File: config.mk
export PLATFORM = ihp-sg13g2
export DESIGN_NAME = host_regfile
export DESIGN_NICKNAME = d
export VERILOG_FILES = /design/src/rtl/host_regfile.sv
export SDC_FILE = /design/constraint.sdc
export NUM_CORES = 1
export LEC_CHECK = 0
export BUFFER_PORTS_ARGS = -buffer_cell sg13g2_buf_4
export CAP_MARGIN = 20
export CELL_PAD_IN_SITES_DETAIL_PLACEMENT = 2
export CELL_PAD_IN_SITES_GLOBAL_PLACEMENT = 2
export CORE_ASPECT_RATIO = 1.4
export CORE_MARGIN = 22
export CORE_UTILIZATION = 37
export DETAILED_ROUTE_END_ITERATION = 8
export PLACE_DENSITY = 0.85
export SYNTH_ARGS = -nofsm -noshare
export SYNTH_HDL_FRONTEND = slang
export SYNTH_SLANG_ARGS = --single-unit
File: constraint.sdc
create_clock -name clock -period 1.7 [get_ports clock]
set_clock_uncertainty 0.05 [all_clocks]
set_input_delay 0.17 -clock clock [delete_from_list [all_inputs] [get_ports clock]]
set_output_delay 0.17 -clock clock [all_outputs]
set_load 0.01 [all_outputs]
File: src/rtl/host_regfile.sv
// host_regfile: host-visible control/status registers for the vector-adder
// accelerator. It decodes TSIM host read/write requests, holds the job
// parameters (length and the three base addresses), emits a one-cycle launch
// pulse, and records finish status and the cycle count from the memory stage.
//
// Ports
//   clock, reset          clock; synchronous active-high reset
//   host_req_*            host request (valid/opcode/addr/value), host_req_deq = accept
//   host_resp_valid/bits  read response, one cycle after accept
//   launch                one-cycle start pulse to the memory stage
//   finish                one-cycle completion from the memory stage
//   event_counter_*       cycle count returned by the memory stage
//   length, *_addr        live register contents read by the memory stage
module host_regfile #(
  parameter int HOST_ADDR_BITS = 8,
  parameter int HOST_DATA_BITS = 32
) (
  input  logic                      clock,
  input  logic                      reset,
  input  logic                      host_req_valid,
  input  logic                      host_req_opcode,
  input  logic [HOST_ADDR_BITS-1:0] host_req_addr,
  input  logic [HOST_DATA_BITS-1:0] host_req_value,
  output logic                      host_req_deq,
  output logic                      host_resp_valid,
  output logic [HOST_DATA_BITS-1:0] host_resp_bits,
  output logic                      launch,
  input  logic                      finish,
  input  logic                      event_counter_valid,
  input  logic [HOST_DATA_BITS-1:0] event_counter_value,
  output logic [HOST_DATA_BITS-1:0] length,
  output logic [HOST_DATA_BITS-1:0] a_addr,
  output logic [HOST_DATA_BITS-1:0] b_addr,
  output logic [HOST_DATA_BITS-1:0] c_addr
);

  localparam logic [HOST_ADDR_BITS-1:0] ADDR_CTRL   = HOST_ADDR_BITS'(8'h00);
  localparam logic [HOST_ADDR_BITS-1:0] ADDR_CYCLES = HOST_ADDR_BITS'(8'h04);
  localparam logic [HOST_ADDR_BITS-1:0] ADDR_LENGTH = HOST_ADDR_BITS'(8'h08);
  localparam logic [HOST_ADDR_BITS-1:0] ADDR_A      = HOST_ADDR_BITS'(8'h0C);
  localparam logic [HOST_ADDR_BITS-1:0] ADDR_B      = HOST_ADDR_BITS'(8'h10);
  localparam logic [HOST_ADDR_BITS-1:0] ADDR_C      = HOST_ADDR_BITS'(8'h14);

  typedef enum logic [1:0] {IDLE, READ, WRITE} state_t;

  state_t                    state;
  logic [HOST_ADDR_BITS-1:0] addr_q;
  logic [HOST_DATA_BITS-1:0] value_q;
  logic [HOST_DATA_BITS-1:0] cycles;
  logic                      finish_bit;
  logic                      busy;
  logic [HOST_DATA_BITS-1:0] rd_data;

  // Reset is synchronous, so gate the state-decoded handshakes with it: a
  // request caught mid-flight when reset rises gets neither accept nor response.
  assign host_req_deq    = (state == IDLE) && host_req_valid && !reset;
  assign host_resp_valid = (state == READ) && !reset;
  assign host_resp_bits  = host_resp_valid ? rd_data : '0;

  // Read mux sees register state at the start of the READ cycle, so a finish
  // landing in that same cycle shows up only on a later read.
  always_comb begin
    rd_data = '0;
    case (addr_q)
      ADDR_CTRL: begin
        rd_data[1] = finish_bit;
        rd_data[2] = busy;
      end
      ADDR_CYCLES: rd_data = cycles;
      ADDR_LENGTH: rd_data = length;
      ADDR_A:      rd_data = a_addr;
      ADDR_B:      rd_data = b_addr;
      ADDR_C:      rd_data = c_addr;
      default:     rd_data = '0;
    endcase
  end

  always_ff @(posedge clock) begin
    if (reset) begin
      state      <= IDLE;
      addr_q     <= '0;
      value_q    <= '0;
      cycles     <= '0;
      finish_bit <= 1'b0;
      busy       <= 1'b0;
      launch     <= 1'b0;
      length     <= '0;
      a_addr     <= '0;
      b_addr     <= '0;
      c_addr     <= '0;
    end else begin
      launch <= 1'b0;
      if (finish) begin
        finish_bit <= 1'b1;
        busy       <= 1'b0;
      end
      if (event_counter_valid) cycles <= event_counter_value;

      case (state)
        IDLE: begin
          if (host_req_valid) begin
            addr_q  <= host_req_addr;
            value_q <= host_req_value;
            state   <= host_req_opcode ? WRITE : READ;
          end
        end
        READ: state <= IDLE;
        WRITE: begin
          state <= IDLE;
          // Everything writable is frozen while a run is in progress: the
          // memory stage reads the parameters live.
          if (!busy) begin
            case (addr_q)
              ADDR_CTRL: begin
                if (value_q[0]) begin
                  busy       <= 1'b1;
                  finish_bit <= 1'b0;
                  cycles     <= '0;
                  launch     <= 1'b1;
                end
              end
              ADDR_LENGTH: length <= value_q;
              ADDR_A:      a_addr <= value_q;
              ADDR_B:      b_addr <= value_q;
              ADDR_C:      c_addr <= value_q;
              default: ;
            endcase
          end
        end
        default: state <= IDLE;
      endcase
    end
  end

endmodule

Word-level counts from Yosys, hierarchy flattened
Index checks and enable logic that the tools add are counted.
{"block": "op_classes", "n_addsub": 0, "n_mul": 0, "n_div": 0, "order_cmp": 0, "eq_ne": 7, "shifts": 0, "n_mux": 21, "bitwise": 4, "reduce_logical": 13}
{"operator": "32-bit 2-to-1 mux", "n": 6}
{"operator": "29-bit one-hot mux with 5 select lines", "n": 1}
{"operator": "8-bit by 4-bit equality test with 1-bit output (second input constant)", "n": 2}
{"operator": "8-bit by 5-bit equality test with 1-bit output (second input constant)", "n": 2}
{"operator": "2-bit one-hot mux with 6 select lines", "n": 1}
{"operator": "3-bit AND reduction", "n": 4}
{"operator": "1-bit 2-to-1 mux", "n": 11}
{"operator": "8-bit by 3-bit equality test with 1-bit output (second input constant)", "n": 1}
{"operator": "8-bit zero test", "n": 1}
{"operator": "1-bit one-hot mux with 5 select lines", "n": 1}
{"operator": "1-bit inverter", "n": 4}
{"operator": "4-bit OR reduction", "n": 1}
{"operator": "1-bit logical AND", "n": 3}
{"operator": "2-bit by 1-bit equality test with 1-bit output (second input constant)", "n": 1}
{"operator": "2-bit equality test (second input constant)", "n": 1}
{"operator": "2-bit zero test", "n": 1}
{"operator": "2-bit 2-to-1 mux", "n": 1}
{"operator": "2-bit AND reduction", "n": 1}
{"operator": "2-bit OR reduction", "n": 1}
{"operator": "1-bit zero test", "n": 1}
{"block": "word_totals", "register_bits": 205, "latchBits": 0, "ramBits": 0, "romBits": 0, "in_bits": 78, "elab_cells": 56, "n_memories": 0}

Logic depth before layout (Yosys ltp)
Gate-level depths: netlist (run 1).
{"block": "depth", "word_depth": 5, "ltp_mapped": 8, "ltp_nobuf": 4}

Worst setup path after synthesis (run 1)
Ideal clock, no wire load.
{"block": "synth_timing", "path_kind": "reg-to-reg", "start": "reg addr_q[4]", "end": "reg length[10]", "arrival_ns": 1.034, "required_time_ns": 1.532, "path_slack_ns": 0.498, "stages_incl_launch_ff": 9, "n_path_buf": 4, "period_less_slack_ns": 1.202, "path_cell_list": "dfrbpq_1 > buf_8 > nor4_2 > buf_4 > nor2b_2 > nand3_1 > buf_4 > buf_16 > mux2_1"}
{"block": "synth_between", "elab_chain_cells": 2}
{"element": "start: declaration", "line": "47", "source": "logic [HOST_ADDR_BITS-1:0] addr_q;"}
{"element": "start signal: assignment", "line": "102", "source": "addr_q <= host_req_addr;"}
{"element": "8-bit by 4-bit equality test with 1-bit output", "line": "113", "source": "case (addr_q)"}
{"element": "3-bit AND reduction (no source line)"}
{"element": "end signal: assignment", "line": "122", "source": "ADDR_LENGTH: length <= value_q;"}
{"element": "end: declaration", "line": "31", "source": "output logic [HOST_DATA_BITS-1:0] length,"}
No other way between the ends.
A chain may end at the register's enable or synchronous reset.

Worst setup path in the final report (run 1)
{"block": "layout_timing", "start": "reg addr_q[7]", "end": "out host_resp_bits[12]"}
{"block": "layout_between", "elab_chain_cells": 3, "word_cells_on_any_way": 7}
{"element": "8-bit by 5-bit equality test with 1-bit output, or another cell as far along", "line": "64", "source": "case (addr_q)"}
{"element": "29-bit one-hot mux with 5 select lines *", "line": "64"}
{"element": "32-bit 2-to-1 mux *", "line": "58", "source": "assign host_resp_bits = host_resp_valid ? rd_data : '0;"}
{"element": "end: declaration", "line": "26", "source": "output logic [HOST_DATA_BITS-1:0] host_resp_bits,"}
Mark *: on every way between the ends. The rest lies on a longest branch, timed or not.

==> results of run 1 <==
## critical path: stages, from the launching register on
cell and delay, ns:
sg13g2_dfrbpq_2 0.20, sg13g2_nor3_2 0.15, sg13g2_buf_2 0.12, sg13g2_and3_2 0.21, sg13g2_buf_8 0.12, sg13g2_nand3_1 0.09, sg13g2_nand3_1 0.10, sg13g2_buf_4 0.12
## cells by family (layout without fill, tap and decap cells)
| kind of cell | after synthesis | count (layout) |
|---|---|---|
| simple gates | 443 | 443 |
| buf+inv | 92 | 481 |
| other cells | 1 | 205 |
| mux | 172 | 172 |
| compound gates | 112 | 112 |
| flops | 205 | 205 |
## registers in the layout, summed over array words and instances, names as in the netlist
name / flops
b_addr: 32
finish_bit: 1
state: 2
value_q: 32
c_addr: 32
launch: 1
length: 32
a_addr: 32
addr_q: 8
busy: 1
cycles: 32
## cells in the mapped netlist (2+ instances only)
library cell     count
sg13g2_nand2b_1     20
sg13g2_nand4_1       2
sg13g2_nand2_2       2
sg13g2_a21o_1        8
sg13g2_and2_1        3
sg13g2_mux2_1      170
sg13g2_nor2b_1     198
sg13g2_a22oi_1      25
sg13g2_nor3_2        2
sg13g2_a21oi_1      76
sg13g2_nor4_2        2
sg13g2_nor2_1       46
sg13g2_nor3_1        3
sg13g2_and4_1        2
sg13g2_inv_1         2
sg13g2_o21ai_1       3
sg13g2_and3_1        3
sg13g2_buf_1        51
sg13g2_buf_4        14
sg13g2_buf_16        3
sg13g2_mux4_1        2
sg13g2_nand2_1      83
sg13g2_dfrbpq_1    205
sg13g2_nand3_1      73
sg13g2_or3_1         2
sg13g2_buf_2        21
## metrics by stage
stage | cell area [um^2] | total power, mW | instances | setup TNS, ns | worst slack, ns
6_report | 26900 | 11.5 | 1618 | 0 | 0.0599
5_1_grt | 26900 | 11.8 | 1618 | -0.587 | -0.0518
3_5_place_dp | 24200 | 7.33 | 1512 | 0 | 0.185
2_1_floorplan | 20600 | 7.08 | 1229 | 0 | 0.498
4_1_cts | 26700 | 11.5 | 1609 | 0 | 0.0114
3_3_place_gp | 24200 | 7.31 | 1511 | 0 | 0.220
## how the worst max path moves through the flow
stage	start	to	slack [ns]	cells after the start
2_1_floorplan	addr_q[4]$_SDFFE_PP0P_	length[10]$_SDFFE_PP0P_	0.50	8
3_3_place_gp	reset	b_addr[19]$_SDFFE_PP0P_	0.22	8
3_5_place_dp	reset	b_addr[22]$_SDFFE_PP0P_	0.18	8
4_1_cts	addr_q[2]$_SDFFE_PP0P_	host_resp_bits[5]	0.01	7
5_1_grt	addr_q[4]$_SDFFE_PP0P_	host_resp_bits[8]	-0.05	8
6_report	addr_q[7]$_SDFFE_PP0P_	host_resp_bits[12]	0.06	7
## final cells by class
class | instances | area share, %
tie | 205 | 5.53
timing repair buffer | 445 | 21.5
inverter | 2 | 0.0404
multi-input combinational | 727 | 30.3
clock buffer | 34 | 5.24
sequential | 205 | 37.4
## power by group
part	internal, mW	switching [mW]
sequential	6.65	0.0440
combinational	0.357	0.371
clock	2.64	1.45
total	9.65	1.87
## timing repair
action,4_1_cts,5_1_grt
endpoints found under the hold margin,62,1
resized for setup,28,35
endpoints found under the setup margin,30,32
setup buffers,2,9
pin swaps,2,8
hold buffers,61,1
## routing by layer
layer | global-route usage (%) | share of wire, % | vias to the layer above
Metal5 | 0 | 0 | -
Metal4 | 0 | 1.2 | 0
Metal1 | - | - | 4617
Metal2 | 23.2 | 53 | 4082
Metal3 | 15.8 | 45 | 86
==> tab_implementation.tex, run 1 <==
\begin{tabular}{lr}
\hline
Metric & Value \\
\hline
\multicolumn{2}{l}{\textbf{Status}} \\
Result of the run & complete, no violations \\
\multicolumn{2}{l}{\textbf{Clocking}} \\
H-tree levels & 2 \\
Clock input transition at the sequential cells of the worst setup and hold paths & 0.03 ns \\
Sinks on Clock Net & 205 \\
Number of buffers inserted during clock tree synthesis & 31 \\
Root buffer selected by CTS & sg13g2\_buf\_8 \\
Worst-skew pair later-pin latency & 0.30 ns \\
CTS tree & done \\
Maximum number of buffers from clock root to sink & 3 \\
\multicolumn{2}{l}{\textbf{Setup path}} \\
Type of origin of the critical path & flop \\
Worst r2r src & state[0]\$\_SDFFE\_PP0P\_ \\
Worst endpoint required time & 1.48 ns \\
Largest driver fanout on the critical path & 8 \\
Critical register-to-register path endpoint & a\_addr[16]\$\_SDFFE\_PP0P\_ \\
FF-to-FF setup slack & 0.18 ns \\
Type of the setup path with the least slack & flop to output port \\
CP arrival & 1.42 ns \\
Worst reg2reg path depth & 6 \\
Endpoint class of the critical path & output port \\
\multicolumn{2}{l}{\textbf{Power and ir drop}} \\
Total power per unit cell area & 428 nW/um\^{}2 \\
Leak pwr & 1660 nW \\
Peak supply drop & 0.0164 V \\
\multicolumn{2}{l}{\textbf{Finish}} \\
Post-Route Utilization & 53.1\% \\
ANT cells & 0 \\
Seq. cell area & 10,100 um\^{}2 \\
Area used by multi-input combinational logic & 8150 um\^{}2 \\
Most common library cell in the layout ignoring fill and taps & sg13g2\_buf\_4 \\
Highest-count cells in the layout ignoring fill and taps & sg13g2\_buf\_4 (252), sg13g2\_tiehi (205), sg13g2\_dfrbpq\_1 (198), sg13g2\_nor2b\_1 (194), sg13g2\_mux2\_1 (170) \\
Ratio of cells with drive above 1 in the final layout & 21.3\% \\
Syn-to-layout area delta & 40.9\% \\
Final Net Count & 1,695 \\
Count of fill cells added during filler insertion & 3,070 \\
\multicolumn{2}{l}{\textbf{STA}} \\
Top achievable clock speed & 610 MHz \\
Number of endpoints failing setup at the final stage & 0 \\
Transition time of the tightest slew-check pin & 0.417 ns \\
RSZ-0062 raised after global routing & true \\
Number of hold violations in the final report & 0 \\
Max transition margin & 83.4\% \\
Final hold slack & 0.0187 ns \\
Max Slew Vio Count & 0 \\
Clock period minus final worst setup slack & 1.64 ns \\
Final Cycle Share & 96.5\% \\
Max-fanout violation count & 0 \\
\multicolumn{2}{l}{\textbf{Logic synthesis}} \\
Synth warnings & 1 \\
Instance count of the mapped netlist & 1,025 \\
Dominant combinational cell family by area after synthesis & simple AND/OR/NAND/NOR gates \\
Commonest register cell after synthesis & sg13g2\_dfrbpq\_1 \\
Unique masters post-synth & 30 \\
Synthesized-area fraction occupied by ao, oa, aoi and oai cells & 5.70\% \\
Flip-flop and latch count after synthesis & 205 \\
Simple-Gate Fraction of Synth Area & 20.2\% \\
Share of synthesized area occupied by flip-flops and latches & 52.6\% \\
Most area-consuming cells after synthesis & sg13g2\_dfrbpq\_1 (53\%), sg13g2\_mux2\_1 (16\%), sg13g2\_nor2b\_1 (9.4\%), sg13g2\_a21oi\_1 (3.6\%), sg13g2\_nand3\_1 (3.5\%) \\
Area share of the largest cell type after synthesis & 52.6\% \\
Mux cell area share after synthesis & 16.5\% \\
Syn Area/Cell & 18.6 um\^{}2 \\
Area leader, netlist & sg13g2\_dfrbpq\_1 \\
Post-synthesis xor/xnor area fraction & 0\% \\
Synthesized area & 19,100 um\^{}2 \\
\multicolumn{2}{l}{\textbf{Floorplanning}} \\
Die Y & 313 um \\
Row count & 70 \\
Core area & 50,700 um\^{}2 \\
I/O pin count & 241 \\
\# Taps & 0 \\
Die X & 236 um \\
Die area & 73,800 um\^{}2 \\
Effective utilization at floorplan & 37.7\% \\
\multicolumn{2}{l}{\textbf{Hold path}} \\
Worst Hold Launch & host\_req\_value[31] \\
Class of the most critical hold timing path & input port to flop \\
End point of the worst hold path & value\_q[31]\$\_SDFFE\_PP0P\_ \\
Cells on Worst Hold Path & 3 \\
\multicolumn{2}{l}{\textbf{GRT}} \\
Via count of the first global-routing pass & 9,923 \\
Wire length of the first global-routing pass & 79,300 um \\
Total global routing track utilization & 9.56\% \\
Maximum number of pins on one net before global-route repair & 9 \\
Antenna violations before repair & 0 \\
Global-route congestion overflow total & 0 \\
\multicolumn{2}{l}{\textbf{Drt}} \\
Via/cell ratio & 5.43 \\
Metal2 layer wirelength in the final routing & 29,400 um \\
Via count & 8,785 \\
Wirelength, routed & 55,000 um \\
Remaining design rule violation count & 0 \\
Number of nets still failing antenna checks after routing & 0 \\
Wire per inst & 34.0 um \\
Routed length on Metal3 & 25,000 um \\
WL Metal4 & 658 um \\
Number of detailed-routing iterations run before antenna repair & 4 \\
Initial DRC count & 340 \\
\multicolumn{2}{l}{\textbf{Placed design}} \\
DP Wirelength & 43,800 um \\
GP Congestion & 0.529 \\
Count of buffers inserted at the top-level ports & 240 \\
\multicolumn{2}{l}{\textbf{Run}} \\
Max-cap violations & 0 \\
\hline
\end{tabular}
Note: power is estimated with default switching activity, not from simulation.
==> run 2: changes to the inputs <==
ABC_AREA = 1   (was not set)
CORE_UTILIZATION = 35   (was 37)
PLACE_DENSITY = 0.86   (was 0.85)
==> run 2 against run 1 <==
  * The flow now finishes with violations (negative setup slack)
  * Critical endpoint is now host_resp_bits[31]
  * Via count grew 16%
  * Global-route usage grew 1.1 points
  * Cell count grew 11%
  * Synthesized area down 4.0%
  * Die area grew 1.2%
  * Cell area shrank 1.6%
  * Synthesized cell count is 17% higher
  * Largest power group unchanged
  * Fmax fell by 10%
==> tab_implementation.tex, run 2 <==
\begin{tabular}{lr}
\hline
Metric & Value \\
\hline
\multicolumn{2}{l}{\textbf{Status}} \\
Result of the run & finished, violations left \\
Failing checks & negative setup slack \\
\multicolumn{2}{l}{\textbf{Floorplanning}} \\
Row count & 71 (+1.4\%) \\
Die Y & 315 um (+0.63\%) \\
Die area & 74,700 um\^{}2 (+1.2\%) \\
I/O pin count & 241 (unchanged) \\
Effective utilization at floorplan & 35.4\% (-2.3 points) \\
Core area & 51,800 um\^{}2 (+2.2\%) \\
Die X & 237 um (+0.60\%) \\
\# Taps & 0 (unchanged) \\
\multicolumn{2}{l}{\textbf{Setup path}} \\
CP arrival & 1.60 ns (+0.18 ns) \\
Type of the setup path with the least slack & flop to output port \\
Critical register-to-register path endpoint & a\_addr[4]\$\_SDFFE\_PP0P\_ \\
Worst setup startpoint & addr\_q[1]\$\_SDFFE\_PP0P\_ \\
Endpoint class of the critical path & output port \\
Worst r2r src & addr\_q[1]\$\_SDFFE\_PP0P\_ \\
Worst setup path endpoint & host\_resp\_bits[31] \\
Worst reg2reg path depth & 10 (+4) \\
FF-to-FF setup slack & -0.02 ns (-0.20 ns) \\
Worst endpoint required time & 1.48 ns (about the same) \\
Largest driver fanout on the critical path & 4 (-4) \\
Type of origin of the critical path & flop \\
\multicolumn{2}{l}{\textbf{STA}} \\
Max Slew Vio Count & 0 (unchanged) \\
Clock period minus final worst setup slack & 1.82 ns (+0.184 ns) \\
Max transition margin & 87.2\% (+3.8 points) \\
Transition time of the tightest slew-check pin & 0.321 ns (-0.0954 ns) \\
Number of endpoints failing setup at the final stage & 35 (+35) \\
Final Cycle Share & 107\% (+11 points) \\
Final critical-path setup slack & -0.125 ns (-0.184 ns) \\
Number of hold violations in the final report & 0 (unchanged) \\
Max-fanout violation count & 0 (unchanged) \\
RSZ-0062 raised after global routing & true \\
Top achievable clock speed & 548 MHz (-10\%) \\
\multicolumn{2}{l}{\textbf{GRT}} \\
Maximum number of pins on one net before global-route repair & 9 (unchanged) \\
Wire length of the first global-routing pass & 88,600 um (+12\%) \\
Antenna violations before repair & 0 (unchanged) \\
Global-route congestion overflow total & 0 (unchanged) \\
Total global routing track utilization & 10.7\% (+1.1 points) \\
Via count of the first global-routing pass & 10,800 (+8.4\%) \\
\multicolumn{2}{l}{\textbf{Placed design}} \\
DP Wirelength & 45,600 um (+4.2\%) \\
GP Congestion & 0.516 (-2.3\%) \\
Pre-CTS worst setup slack & 0.138 ns (-0.0468 ns) \\
Count of buffers inserted at the top-level ports & 240 (unchanged) \\
Placed Instance Area & 23,400 um\^{}2 (-3.1\%) \\
\multicolumn{2}{l}{\textbf{Power and ir drop}} \\
Peak supply drop & 0.00970 V (-41\%) \\
Leak pwr & 1750 nW (+5.8\%) \\
Total power per unit cell area & 441 nW/um\^{}2 (+3.2\%) \\
\multicolumn{2}{l}{\textbf{Drt}} \\
Via/cell ratio & 5.70 (+4.9\%) \\
Wirelength, routed & 64,400 um (+17\%) \\
Remaining design rule violation count & 0 (unchanged) \\
Number of detailed-routing iterations run before antenna repair & 4 (unchanged) \\
Via count & 10,200 (+16\%) \\
Wire per inst & 35.9 um (+5.5\%) \\
Initial DRC count & 598 (+76\%) \\
Number of nets still failing antenna checks after routing & 0 (unchanged) \\
\multicolumn{2}{l}{\textbf{Clocking}} \\
H-tree levels & 2 (unchanged) \\
CTS tree & done \\
Maximum number of buffers from clock root to sink & 3 (unchanged) \\
Worst-skew pair later-pin latency & 0.31 ns (about the same) \\
Clock input transition at the sequential cells of the worst setup and hold paths & 0.03 ns (about the same) \\
Number of buffers inserted during clock tree synthesis & 31 (unchanged) \\
Sinks on Clock Net & 205 (unchanged) \\
Root buffer selected by CTS & sg13g2\_buf\_8 \\
\multicolumn{2}{l}{\textbf{Hold path}} \\
Class of the most critical hold timing path & input port to flop \\
\multicolumn{2}{l}{\textbf{Logic synthesis}} \\
Flip-flop and latch count after synthesis & 205 (unchanged) \\
Syn Area/Cell & 15.3 um\^{}2 (-18\%) \\
Area share of the largest cell type after synthesis & 54.8\% (+2.2 points) \\
Instance count of the mapped netlist & 1,197 (+17\%) \\
Commonest register cell after synthesis & sg13g2\_dfrbpq\_1 \\
Synthesized area & 18,300 um\^{}2 (-4.0\%) \\
Top-count cell post-synth & sg13g2\_dfrbpq\_1 \\
Synth warnings & 1 (unchanged) \\
Unique masters post-synth & 22 (-27\%) \\
Most area-consuming cells after synthesis & sg13g2\_dfrbpq\_1 (55\%), sg13g2\_o21ai\_1 (9.8\%), sg13g2\_a21oi\_1 (8.7\%), sg13g2\_nand2\_1 (7.9\%), sg13g2\_inv\_1 (5.2\%) \\
Share of synthesized area occupied by flip-flops and latches & 54.8\% (+2.2 points) \\
Area leader, netlist & sg13g2\_dfrbpq\_1 \\
Commonest cells in the synthesized netlist & sg13g2\_dfrbpq\_1 (205), sg13g2\_nand2\_1 (199), sg13g2\_o21ai\_1 (198) \\
\multicolumn{2}{l}{\textbf{Finish}} \\
ANT cells & 0 (unchanged) \\
Most common library cell in the layout ignoring fill and taps & sg13g2\_buf\_4 \\
Highest-count cells in the layout ignoring fill and taps & sg13g2\_buf\_4 (244), sg13g2\_tiehi (205), sg13g2\_dfrbpq\_1 (202), sg13g2\_o21ai\_1 (198), sg13g2\_a21oi\_1 (174) \\
Final Net Count & 1,873 (+11\%) \\
Syn-to-layout area delta & 44.5\% \\
Final std cell area, no fill & 26,500 um\^{}2 (-1.6\%) \\
Ratio of cells with drive above 1 in the final layout & 25.1\% (+3.7 points) \\
\multicolumn{2}{l}{\textbf{Run}} \\
Max-cap violations & 0 (unchanged) \\
\hline
\end{tabular}
## run 2: layout make-up
cell class / instances / area (um^2)
multi-input combinational: 725 / 6470
clock buffer: 34 / 1410
sequential: 205 / 10000
fill: 3280 / 25300
inverter: 178 / 998
timing repair buffer: 449 / 6070
tie: 205 / 1490
## run 2: per-stage QoR
step | total power, mW | util, % | TNS (ns) | std cells | hold slack (ns)
2_1_floorplan | 7.13 | - | 0 | 1401 | 0.179
4_1_cts | 11.6 | 49.9 | -0.129 | 1771 | 0.00131
6_report | 11.7 | 51.1 | -2.76 | 1796 | 0.0184
5_1_grt | 11.9 | 51.1 | -10.17 | 1796 | 0.00259
3_3_place_gp | 7.39 | 45.2 | 0 | 1684 | 0.212
3_5_place_dp | 7.42 | 45.2 | 0 | 1684 | 0.230
## run 2: cell families after synthesis
logic type / Yosys count / share of synthesized area, %
DFF: 205 / 54.8
other: 1 / 0.0396
and+or+nand+nor: 323 / 13.6
AOI/OAI and AO/OA: 402 / 20.7
buffers and inverters: 266 / 10.9
## run 2: worst min path at each step
stage	start	to	slack, ns	depth (start not counted)
2_1_floorplan	host_req_opcode	state[0]$_SDFFE_PP0P_	0.18	1
3_3_place_gp	state[1]$_SDFFE_PP0P_	state[1]$_SDFFE_PP0P_	0.21	1
3_5_place_dp	state[1]$_SDFFE_PP0P_	state[1]$_SDFFE_PP0P_	0.23	1
4_1_cts	host_req_value[6]	value_q[6]$_SDFFE_PP0P_	0.001	3
5_1_grt	host_req_value[12]	value_q[12]$_SDFFE_PP0P_	0.003	3
6_report	host_req_value[12]	value_q[12]$_SDFFE_PP0P_	0.02	3
## run 2: per-layer routing
layer / GRT usage [%] / wire length [um] / up-vias
Metal5: 0 / 0 / -
Metal4: 0.642 / 2070 / 0
Metal3: 16.1 / 26900 / 219
Metal2: 27.3 / 35500 / 5007
Metal1: - / - / 5006
## run 2: repair_timing
action | 4_1_cts | 5_1_grt
endpoints found under the setup margin | 32 | 132
hold buffers | 26 | 8
setup buffers | 30 | 20
pin swaps | 26 | 45
hold endpoints to repair | 26 | 8
gates resized for setup | 69 | 76
## run 2: worst max-delay path, cell delays in order (launching register included)
cell and delay (ns):
sg13g2_dfrbpq_2 0.19, sg13g2_nor2_2 0.11, sg13g2_nand3_1 0.16, sg13g2_nor2_2 0.15, sg13g2_buf_2 0.12, sg13g2_buf_8 0.08
sg13g2_buf_16 0.07, sg13g2_nand2_2 0.05, sg13g2_nand3_1 0.10, sg13g2_nor2_2 0.07, sg13g2_nor2_2 0.09, sg13g2_buf_8 0.10
## run 2: power breakdown
part / switching [mW] / total, mW / internal (mW)
Combinational: 0.426 / 0.743 / 0.317
Sequential: 0.118 / 6.82 / 6.70
Clock: 1.49 / 4.13 / 2.64
Total: 2.04 / 11.7 / 9.65
==> run 3: changes to the inputs <==
SETUP_SLACK_MARGIN = 0.3   (was not set)
==> run 3 against run 2 <==
  * The flow still finishes with violations (negative setup slack)
  * Die area unchanged
  * Utilization increased by 5.1 points
  * Largest cell class unchanged
  * Global-route usage increased by 1.0 points
  * Via count increased by 13%
  * Critical endpoint is now host_resp_bits[22]
  * Cell count increased by 1.9%
  * First-iteration DRC count increased by 45%
  * Critical path depth decreased by 1
  * Worst hold slack got worse by 0.0076 ns
  * Clock power increased by 3%
  * Wire length increased by 25%
  * Non-clock buffer count increased by 35
  * Register-to-register slack got worse by 0.06 ns
  * Critical path type unchanged
==> tab_implementation.tex, run 3 (synthesized netlist as in run 2, its figures left out) <==
\begin{tabular}{lr}
\hline
Metric & Value \\
\hline
\multicolumn{2}{l}{\textbf{Status}} \\
Result of the run & finished, violations left \\
Failing checks & negative setup slack \\
\multicolumn{2}{l}{\textbf{Clocking}} \\
Number of buffers inserted during clock tree synthesis & 31 (unchanged) \\
Clock input transition at the sequential cells of the worst setup and hold paths & 0.03 ns (about the same) \\
H-tree levels & 2 (unchanged) \\
CTS tree & done \\
Worst-skew pair later-pin latency & 0.32 ns (about the same) \\
Root buffer selected by CTS & sg13g2\_buf\_8 \\
Maximum number of buffers from clock root to sink & 3 (unchanged) \\
Sinks on Clock Net & 205 (unchanged) \\
\multicolumn{2}{l}{\textbf{Power and ir drop}} \\
Leak pwr & 1670 nW (-4.8\%) \\
Overall power consumption & 12.0 mW (+2.4\%) \\
Combinational fraction of design power & 7.3\% (+0.9 points) \\
Internal Dissipation & 9.71 mW (+0.60\%) \\
Power dissipated by switching net loads & 2.26 mW (+11\%) \\
Total power per unit cell area & 411 nW/um\^{}2 (-6.9\%) \\
Net switching share of the total power & 18.9\% (+1.5 points) \\
Peak supply drop & 0.0138 V (+42\%) \\
Clock share of power & 35.7\% (+0.4 points) \\
Share of power burned in registers & 57.0\% (-1.3 points) \\
\multicolumn{2}{l}{\textbf{Finish}} \\
Seq. cell area & 10,000 um\^{}2 (unchanged) \\
Most common library cell in the layout ignoring fill and taps & sg13g2\_buf\_4 \\
Count of fill cells added during filler insertion & 3,057 (-6.8\%) \\
ANT cells & 0 (unchanged) \\
Highest-count cells in the layout ignoring fill and taps & sg13g2\_buf\_4 (233), sg13g2\_tiehi (205), sg13g2\_dfrbpq\_1 (202), sg13g2\_o21ai\_1 (198), sg13g2\_inv\_1 (169) \\
Final Net Count & 1,908 (+1.9\%) \\
Ratio of cells with drive above 1 in the final layout & 30.8\% (+5.7 points) \\
Final std cell area, no fill & 29,100 um\^{}2 (+10\%) \\
Syn-to-layout area delta & 58.9\% \\
Area used by multi-input combinational logic & 6750 um\^{}2 (+4.3\%) \\
\multicolumn{2}{l}{\textbf{GRT}} \\
Antenna violations before repair & 0 (unchanged) \\
Global-route congestion overflow total & 0 (unchanged) \\
Highest-utilization routing layer at the global route stage & Metal2 \\
Wire length of the first global-routing pass & 96,200 um (+8.6\%) \\
Metal3 track demand over resource in global routing & 17.3\% (+1.2 points) \\
Via count of the first global-routing pass & 11,300 (+5.0\%) \\
Total global routing track utilization & 11.7\% (+1.0 points) \\
Maximum number of pins on one net before global-route repair & 9 (unchanged) \\
Global Route Metal4 Usage & 0.572\% (-0.070 points) \\
Metal2 track utilization from global routing & 30.3\% (+3.0 points) \\
\multicolumn{2}{l}{\textbf{STA}} \\
Top achievable clock speed & 520 MHz (-5.1\%) \\
RSZ-0062 raised after global routing & true \\
Number of hold violations in the final report & 0 (unchanged) \\
Max Slew Vio Count & 0 (unchanged) \\
Final Cycle Share & 113\% (+5.7 points) \\
Clock period minus final worst setup slack & 1.92 ns (+0.0976 ns) \\
Final hold slack & 0.0108 ns (-0.00759 ns) \\
Final critical-path setup slack & -0.222 ns (-0.0976 ns) \\
Transition time of the tightest slew-check pin & 0.338 ns (+0.0165 ns) \\
Number of endpoints failing setup at the final stage & 34 (-2.9\%) \\
Max-fanout violation count & 0 (unchanged) \\
Max transition margin & 86.5\% (-0.66 points) \\
\multicolumn{2}{l}{\textbf{Placed design}} \\
Placed Instance Area & 23,400 um\^{}2 (unchanged) \\
GP Congestion & 0.516 (unchanged) \\
DP Wirelength & 45,600 um (unchanged) \\
Count of buffers inserted at the top-level ports & 240 (unchanged) \\
\multicolumn{2}{l}{\textbf{Floorplanning}} \\
Die area & 74,700 um\^{}2 (unchanged) \\
Row count & 71 (unchanged) \\
Core area & 51,800 um\^{}2 (unchanged) \\
Die X & 237 um (unchanged) \\
\# Taps & 0 (unchanged) \\
I/O pin count & 241 (unchanged) \\
Effective utilization at floorplan & 35.4\% (unchanged) \\
Die Y & 315 um (unchanged) \\
\multicolumn{2}{l}{\textbf{Setup path}} \\
Cell breakdown of the critical path & nor2\_2, buf\_1, nand3\_1, nor2\_2, buf\_1, inv\_4, o21ai\_1, nor2\_1, nor2\_2, buf\_8 \\
Worst endpoint required time & 1.48 ns (about the same) \\
Highest-delay cell along the critical path & sg13g2\_dfrbpq\_2 \\
Crit path largest cell delay & 0.18 ns (about the same) \\
Crit-path most repeated cell & sg13g2\_nor2\_2 \\
Worst reg2reg path depth & 12 (+2) \\
Worst r2r src & addr\_q[6]\$\_SDFFE\_PP0P\_ \\
Endpoint class of the critical path & output port \\
Type of the setup path with the least slack & flop to output port \\
Type of origin of the critical path & flop \\
CP arrival & 1.70 ns (+0.10 ns) \\
Worst setup startpoint & addr\_q[1]\$\_SDFFE\_PP0P\_ \\
Largest driver fanout on the critical path & 5 (+1) \\
\multicolumn{2}{l}{\textbf{Drt}} \\
Wire per inst & 43.8 um (+22\%) \\
WL Metal4 & 4810 um (+130\%) \\
Via count & 11,500 (+13\%) \\
Routed length on Metal3 & 32,400 um (+21\%) \\
Number of nets still failing antenna checks after routing & 0 (unchanged) \\
Metal2 layer wirelength in the final routing & 43,000 um (+21\%) \\
Initial DRC count & 868 (+45\%) \\
Number of detailed-routing iterations run before antenna repair & 4 (unchanged) \\
Remaining design rule violation count & 0 (unchanged) \\
Wirelength, routed & 80,200 um (+25\%) \\
Via/cell ratio & 6.29 (+10\%) \\
\multicolumn{2}{l}{\textbf{Hold path}} \\
Class of the most critical hold timing path & input port to flop \\
Cells on Worst Hold Path & 3 (unchanged) \\
Worst Hold Launch & event\_counter\_value[13] \\
\multicolumn{2}{l}{\textbf{Run}} \\
Max-cap violations & 0 (unchanged) \\
\hline
\end{tabular}
## run 3: layout make-up
cell class	instances	area share (%)
sequential	205	34.5
inverter	178	3.48
multi-input combinational	725	23.2
clock buffer	34	4.85
tie	205	5.11
timing repair buffer	484	28.9
## run 3: repair_timing
action                                 CTS  global route
pin swaps                               77            80
endpoints found under the hold margin   26             9
setup buffers                           50            28
setup endpoints to repair              151           196
resized for setup                      224           176
hold buffers                            26             9
## run 3: power by group through the flow
stage	Sequential (mW)	Combinational, mW	Clock, mW
finish	6.82	0.874	4.27
global route	6.83	0.934	4.40
CTS	6.81	0.724	4.12
detailed placement	6.86	0.562	0
global placement	6.85	0.539	0
floorplan	6.81	0.317	0
## run 3: final timing paths
| check | end | slack [ns] |
|---|---|---|
| setup / recovery | host_resp_bits[22] | -0.22 |
| hold / removal | cycles[13]$_SDFF_PP0_ | 0.01 |
| setup reg to reg | length[4]$_SDFFE_PP0P_ | -0.08 |
| hold reg to reg | state[1]$_SDFFE_PP0P_ | 0.24 |
## run 3: worst max-delay path: cells and delay by family, from the launching register on
family | cells | cell delay (ns)
simple gates | 5 | 0.63
buf+inv | 4 | 0.40
flops | 1 | 0.18
compound gates | 1 | 0.18
## run 3: metrics by stage
| step | util, % | std cells | TNS (ns) | worst slack [ns] |
|---|---|---|---|---|
| after floorplan | - | 1401 | 0 | 0.572 |
| after global placement | 45.2 | 1684 | 0 | 0.199 |
| after detailed placement | 45.2 | 1684 | 0 | 0.138 |
| after CTS | 52.7 | 1794 | -0.0475 | -0.0282 |
| after global routing | 56.2 | 1831 | -10.86 | -0.355 |
| final | 56.2 | 1831 | -4.46 | -0.222 |
## run 3: routing by layer
layer / vias up / share of wire, %
Metal1: 5091 / -
Metal4: 0 / 6.0
Metal5: - / 0
Metal3: 486 / 40
Metal2: 5940 / 54
